`src/rtl/rob_queue.sv`:
```
// Reorder buffer: circular queue of in-flight instructions. Entries are
// allocated in order at the tail, completed out of order by execution
// results, and retired in order from the head once done.
module rob_queue #(
  parameter int ROB_ADDR_WIDTH = 4,
  parameter int EXC_W          = 4
) (
  input  logic                      clk,
  input  logic                      rst,
  input  logic                      flush,
  input  logic                      rob_write_en,
  output logic                      rob_can_write,
  output logic [ROB_ADDR_WIDTH-1:0] rob_write_addr,
  input  logic                      write_reg_write_en,
  input  logic [4:0]                write_reg_write_addr,
  input  logic [EXC_W-1:0]          write_exception_type,
  input  logic                      write_is_delayslot,
  input  logic [31:0]               write_pc,
  input  logic                      update_en,
  input  logic [ROB_ADDR_WIDTH-1:0] update_addr,
  input  logic [31:0]               update_data,
  input  logic [EXC_W-1:0]          update_exception_type,
  input  logic                      rob_commit_en,
  output logic                      rob_can_commit,
  output logic                      commit_reg_write_en,
  output logic [4:0]                commit_reg_write_addr,
  output logic [31:0]               commit_reg_write_data,
  output logic [EXC_W-1:0]          commit_exception_type,
  output logic                      commit_is_delayslot,
  output logic [31:0]               commit_pc
);

  localparam int AW    = ROB_ADDR_WIDTH;
  localparam int DEPTH = 1 << AW;
  localparam logic [AW:0] PTR_ONE = {{AW{1'b0}}, 1'b1};

  // An all-zero exception code means no exception.
  function automatic logic exc_raised(input logic [EXC_W-1:0] e);
    return |e;
  endfunction

  // Pointers carry an extra wrap bit so full and empty can be told apart.
  logic [AW:0]       head, tail;
  logic [DEPTH-1:0]  valid, done;

  logic              reg_we_mem   [DEPTH];
  logic [4:0]        reg_addr_mem [DEPTH];
  logic [EXC_W-1:0]  exc_mem      [DEPTH];
  logic              ds_mem       [DEPTH];
  logic [31:0]       pc_mem       [DEPTH];
  logic [31:0]       result_mem   [DEPTH];

  logic [AW-1:0] head_idx, tail_idx;
  logic          empty, full;
  logic          do_write, do_commit, do_update;

  assign head_idx = head[AW-1:0];
  assign tail_idx = tail[AW-1:0];
  assign empty    = (head == tail);
  assign full     = (head_idx == tail_idx) && (head[AW] != tail[AW]);

  assign rob_can_write  = !full;
  assign rob_write_addr = tail_idx;
  assign rob_can_commit = !empty && done[head_idx];

  // Flush overrides every other operation in the same cycle.
  assign do_write  = rob_write_en && !full && !flush;
  assign do_commit = rob_commit_en && rob_can_commit && !flush;
  assign do_update = update_en && valid[update_addr] && !flush;

  // Control state: pointers and per-entry valid/done flags. The commit clear
  // is ordered after the update so a result arriving for the retiring head
  // is dropped with it.
  always_ff @(posedge clk or negedge rst) begin
    if (!rst) begin
      head  <= '0;
      tail  <= '0;
      valid <= '0;
      done  <= '0;
    end else if (flush) begin
      head  <= '0;
      tail  <= '0;
      valid <= '0;
      done  <= '0;
    end else begin
      if (do_update) begin
        done[update_addr] <= 1'b1;
      end
      if (do_commit) begin
        valid[head_idx] <= 1'b0;
        done[head_idx]  <= 1'b0;
        head            <= head + PTR_ONE;
      end
      if (do_write) begin
        valid[tail_idx] <= 1'b1;
        done[tail_idx]  <= exc_raised(write_exception_type);
        tail            <= tail + PTR_ONE;
      end
    end
  end

  // Payload storage; contents are only meaningful while the entry is valid.
  always_ff @(posedge clk) begin
    if (do_write) begin
      reg_we_mem[tail_idx]   <= write_reg_write_en;
      reg_addr_mem[tail_idx] <= write_reg_write_addr;
      exc_mem[tail_idx]      <= write_exception_type;
      ds_mem[tail_idx]       <= write_is_delayslot;
      pc_mem[tail_idx]       <= write_pc;
      result_mem[tail_idx]   <= 32'h0;
    end
    if (do_update) begin
      result_mem[update_addr] <= update_data;
      if (exc_raised(update_exception_type)) begin
        exc_mem[update_addr] <= update_exception_type;
      end
    end
  end

  // Head entry is presented directly; an empty queue shows all zeros.
  always_comb begin
    commit_reg_write_en   = 1'b0;
    commit_reg_write_addr = '0;
    commit_reg_write_data = '0;
    commit_exception_type = '0;
    commit_is_delayslot   = 1'b0;
    commit_pc             = '0;
    if (!empty) begin
      commit_reg_write_en   = reg_we_mem[head_idx];
      commit_reg_write_addr = reg_addr_mem[head_idx];
      commit_reg_write_data = result_mem[head_idx];
      commit_exception_type = exc_mem[head_idx];
      commit_is_delayslot   = ds_mem[head_idx];
      commit_pc             = pc_mem[head_idx];
    end
  end

endmodule

```
`config.mk`:
```
export PLATFORM = asap7
export DESIGN_NAME = rob_queue
export DESIGN_NICKNAME = d
export VERILOG_FILES = /design/src/rtl/rob_queue.sv
export SDC_FILE = /design/constraint.sdc
export NUM_CORES = 2
export LEC_CHECK = 0
export BUFFER_PORTS_ARGS = -buffer_cell BUFx2_ASAP7_75t_R
export CORE_MARGIN = 1.2
export CORE_UTILIZATION = 45
export CORNER = BC
export DETAILED_ROUTE_END_ITERATION = 8
export HOLD_SLACK_MARGIN = 15.0
export RECOVER_POWER = 25
export SKIP_LAST_GASP = 1
export SYNTH_ARGS = -nofsm -noshare
export SYNTH_HDL_FRONTEND = slang
export SYNTH_SLANG_ARGS = --single-unit
```
`constraint.sdc`:
```
# times in ps, capacitances in fF
create_clock -name clk -period 325 [get_ports clk]
set_clock_uncertainty 20 [all_clocks]
set_input_delay 65 -clock clk [delete_from_list [all_inputs] [get_ports clk]]
set_output_delay 65 -clock clk [all_outputs]
set_load 1 [all_outputs]
```
; ---- Word level (Yosys, flattened, before mapping)
; Memory sizes are Yosys's and may differ from the RTL's.
; Index checks and enable logic that the tools add are counted.
[totals]
regBits = 42
n_memories = 6
elab_cells = 82
output_inout_bits = 81
ram_bits = 1200
inputBits = 89
[classes]
reduce_logical = 18
add_sub_neg = 2
muxes = 38
bitwise = 5
n_lt_le_gt_ge = 6
eq_ne = 3
[mem_list]
columns = name, depth, width, rd, rd_ports_with_merged_regs, write_ports, line
row1 = pc_mem, 16, 32, 1, 0, 1, 50  ; logic [31:0] pc_mem [DEPTH];
row2 = result_mem, 16, 32, 1, 0, 2, 51  ; logic [31:0] result_mem [DEPTH];
row3 = reg_addr_mem, 16, 5, 1, 0, 1, 47  ; logic [4:0] reg_addr_mem [DEPTH];
row4 = exc_mem, 16, 4, 1, 0, 2, 48  ; logic [EXC_W-1:0] exc_mem [DEPTH];
row5 = ds_mem, 16, 1, 1, 0, 1, 49  ; logic ds_mem [DEPTH];
row6 = reg_we_mem, 16, 1, 1, 0, 1, 46  ; logic reg_we_mem [DEPTH];
[op_table]
columns = op, count
row1 = $mux 16, 10
row2 = $mux 32, 2
row3 = $and 16x16->16, 2
row4 = $or 16x16->16, 2
row5 = $mux 5, 5
row6 = $bwmux 16, 1
row7 = $not 16->16, 1
row8 = $lt 4x5->1 const B, 3
row9 = $mux 1, 14
row10 = $demux 1 s4, 3
row11 = $ge 4x1->1 const B, 3
row12 = $logic_and 1x1->1, 11
row13 = $add 5x1->5 const B, 2
row14 = $bmux 1 s4, 2
row15 = $reduce_or 4->1, 2
row16 = $eq 5x5->1, 1
row17 = $eq 4x4->1, 1
row18 = $mux 4, 1
row19 = $reduce_bool 2->1, 2
row20 = $logic_not 1->1, 3
row21 = $ne 1x1->1, 1

; ---- Logic depth before layout (Yosys ltp)
[depth]
depth_word = 13
depth_mapped = 10
ltp_nobuf = 7

; ---- Worst setup path before layout
; Ideal clock, no wire load.
[synth_path]
path_kind = reg2out
from = reg head[1]
to = out commit_pc[13]
required_ps = 240.0
path_stages_with_launch = 11
slack_ps = 12.1
t_arrival_ps = 227.9
path_buffers = 5
path_cell_list = DFFASRHQNx1 BUFx3 BUFx3 BUFx2 BUFx3 BUFx2 NOR2x1 AO21x1 AO21x1 OA211x2 OA21x2
[synth_via]
elab_chain_cells = 2
elab_cells_between_ends = 3
cone_classes = eq/ne: 1 / mux: 1 / memory: 1
[synth_lines]
columns = element, line
row1 = "start, declared", 43  ; logic [AW:0] head, tail;
row2 = "start signal, assigned", 92  ; head <= head + PTR_ONE;
row3 = $mem_v2 16x32 or $eq 5x5->1 (tied branches), -
row4 = $mux 32 *, 128  ; if (!empty) begin
row5 = "end, declared", 30  ; output logic [31:0] commit_pc
; Every way passes the cells marked *; elsewhere a longest branch is shown, timed or not.

; ---- Final worst setup path
[layout_path]
from = reg head[1]
to = out commit_reg_write_data[8]
[layout_via]
elab_chain_cells = 2
elab_cells_between_ends = 3
cone_classes = eq/ne: 1 / mux: 1 / memory: 1
[layout_lines]
columns = element, line
row1 = $mem_v2 16x32 or $eq 5x5->1 (tied branches), -
row2 = $mux 32 *, 128
row3 = "end, declared", 27  ; output logic [31:0] commit_reg_write_data,
; Marked as above.

==> metrics <==
fin crit share 126.8%; Yosys top cell area share 39.49%; GR Overflow Total 0; FF+latch count, synth 1242; die area 2188 sq um; failing checks negative setup slack; Setup TNS -28754 ps; placeable core region around 1900 sq um; compound-gate portion of the synthesized area 27.72%; wire length on M3 approximately 12000 microns; RSZ-0062 raised after global routing yes; Worst Path Arrival 327 ps; Max Fclk 2.426 GHz; Hold Worst Slack 18.06 ps; number of vias per cell 8.441; synth top area cells DFFHQNx1 39%, AO21x1 8.8%, OA211x2 8.1%, NAND2x1 7.0%, NOR2x1 6.4%; Pwr Density 15180 nW/um^2; worst skew pair latency 77 ps; worst min-delay path category reg2reg; CP Launch Type register; final WL 24420 microns; Rows 163; most common cell in the netlist DFFHQNx1; io pins 170; status complete, but fails checks; wl on M2 9417 microns; Cells after Synth a little over 7000; maximum vdd ir drop 7.498 mV; Root Buffer BUFx16f; XOR/XNOR Fraction of Synth Area 0.2238%; Setup CP Type reg2out; dpl cells 7381; clock tree sinks 1242; max_cap viols 0; Final #Nets 7578; dpl ws -5.940 ps; simple-gate share of the synthesized area a little over a fifth; Die X-Extent about 47 microns; biggest area consumer among synthesized cells DFFHQNx1; share of cells above drive strength 1 between 30% and 40%; Die Ht 46.77 microns; Mean Syn Cell Area 0.1246 sq um; adder-cell share of the synthesized area 0%; CTS tree built; Mapped Area between 800 and 900 sq um; Synth async-reset ratio between 3 and 4%; largest family of logic cells by synthesized area compound AO/OA/AOI/OAI gates; total number of vias 67070; global-route wire length before repair 34280 microns; Post-DP HPWL 14700 microns; antenna viol nets, final 0; leak pwr roughly 0.74 uW; Final Non-Filler Cells 7945; vias in the first global route 56800; crit end category output port; Initial Utilization 45.47%; initial drt markers 1450; Synth cell types 46; CTS buffer count 68; worst slew pin tran approximately 170 ps; WL/cell about 3 microns; Final Setup Violations 1052; crit path time final between 400 and 500 ps; Port Buffers 169; CP max FO 27; Slew headroom 46.54%; Antenna Cells 0; Layout area overhead 11.48%; H-tree depth 3; sequential-to-total area share from yosys stat 41.29%; max-slew violations 0; final hold violation count 0; largest net degree at the start of global routing 80; Max clock buf depth 3; Setup WS post-layout -87.13 ps; synth cell count leaders 1200 x DFFHQNx1, 894 x AO21x1, 704 x INVx1, 704 x NAND2x1, 663 x BUFx2; drc violations 0; M4 WL approximately 2200 microns; Worst-path clk slew 20 ps; Critical Path RT 240 ps; Main synth FF type DFFHQNx1; gpl congestion 0.5661; Synth Warn # 1; DRT Pass-1 Iters 5; GRT Overall Usage 12.40%; fill count 9817
[final timing paths]
path / startpoint / endpoint / slack (ps) / cells after the start
worst min register to register: exc_mem[14][3]$_DFFE_PP_ / exc_mem[14][3]$_DFFE_PP_ / 18 / 1
worst max-delay path: head[1]$_DFFE_PN0P_ / commit_reg_write_data[8] / -87 / 9
max in group asynchronous: rst / tail[0]$_DFFE_PN0P_ / 202 / 5
worst min-delay path: exc_mem[14][3]$_DFFE_PP_ / exc_mem[14][3]$_DFFE_PP_ / 18 / 1
min in group asynchronous: rst / done[6]$_DFF_PN0_ / 36 / 5
worst max register to register: head[1]$_DFFE_PN0P_ / pc_mem[6][20]$_DFFE_PP_ / -57 / 14
[placed cells by master (no fill, tap or decap), types with 272 or more instances in the layout]
cell type	count
AND3x1	380
NOR2x1	648
OA211x2	618
DFFHQNx1	1200
NAND2x1	694
AO21x1	890
OA21x2	369
INVx1	703
AO22x1	272
BUFx2	468
[registers in the layout, indices dropped and copies added, names as in the netlist]
signal,count
result_mem,512
ds_mem,16
tail,5
pc_mem,512
exc_mem,64
reg_we_mem,16
valid,16
done,16
head,5
reg_addr_mem,80
[metrics by stage]
stage	total power, uW	util (%)	instance area, sq um
global placement	9473	46.27	901.6
detailed placement	9484	46.27	901.6
global route	15290	50.69	987.8
CTS	14980	49.90	972.5
floorplan	9175	-	887.8
finish	14990	50.69	987.8
[worst max-delay path: stages (launching register included)]
cell and delay, ps:
DFFASRHQNx1 48, BUFx6f 22, BUFx12f 21, BUFx4f 30, NAND2x1 11, OA211x2 20
OR3x1 11, AND3x1 25, OA21x2 20, BUFx2 13
[final cells by class]
type                    count  area (sq um)  area share [%]
multi-input cells        4455         438.6           44.40
flip-flops and latches   1242         365.8           37.04
repair buffers            973         100.5           10.17
clock buffers             109         37.24           3.770
inverters                 707         31.11           3.150
well taps                 408         11.90           1.204
tie cells                  42         1.837          0.1860
clock inverters             9        0.7727         0.07823
[timing repair]
action                                  in CTS  in global routing
endpoints found under the hold margin     1271                  0
pin swaps                                   19                 82
resized for setup                          115                166
gates cloned                                22                 34
hold buffers                               298                  0
endpoints found under the setup margin     122                505
setup buffers                               27                 69
[where the power goes]
part           total, uW  internal, uW  switching, uW
combinational       2270          1350            926
clock               5550          3400           2150
sequential          7160          6730            438
[metal layers]
metal | part of all wire [%] | vias up | GRT usage [%]
M7 | 0 | - | 0
M6 | 0.094 | 0 | 0
M5 | 1.7 | 2 | 1.425
M4 | 9.1 | 335 | 2.026
M3 | 50 | 3954 | 26.68
M2 | 39 | 37970 | 29.69
M1 | - | 24810 | -
[cell families after synthesis]
kind of cell	count (synthesis)
compound gates	2305
buf+inv	1419
flops	1242
other cells	1
xor+xnor	12
simple gates	2132
Note: power is estimated with default switching activity, not from simulation.
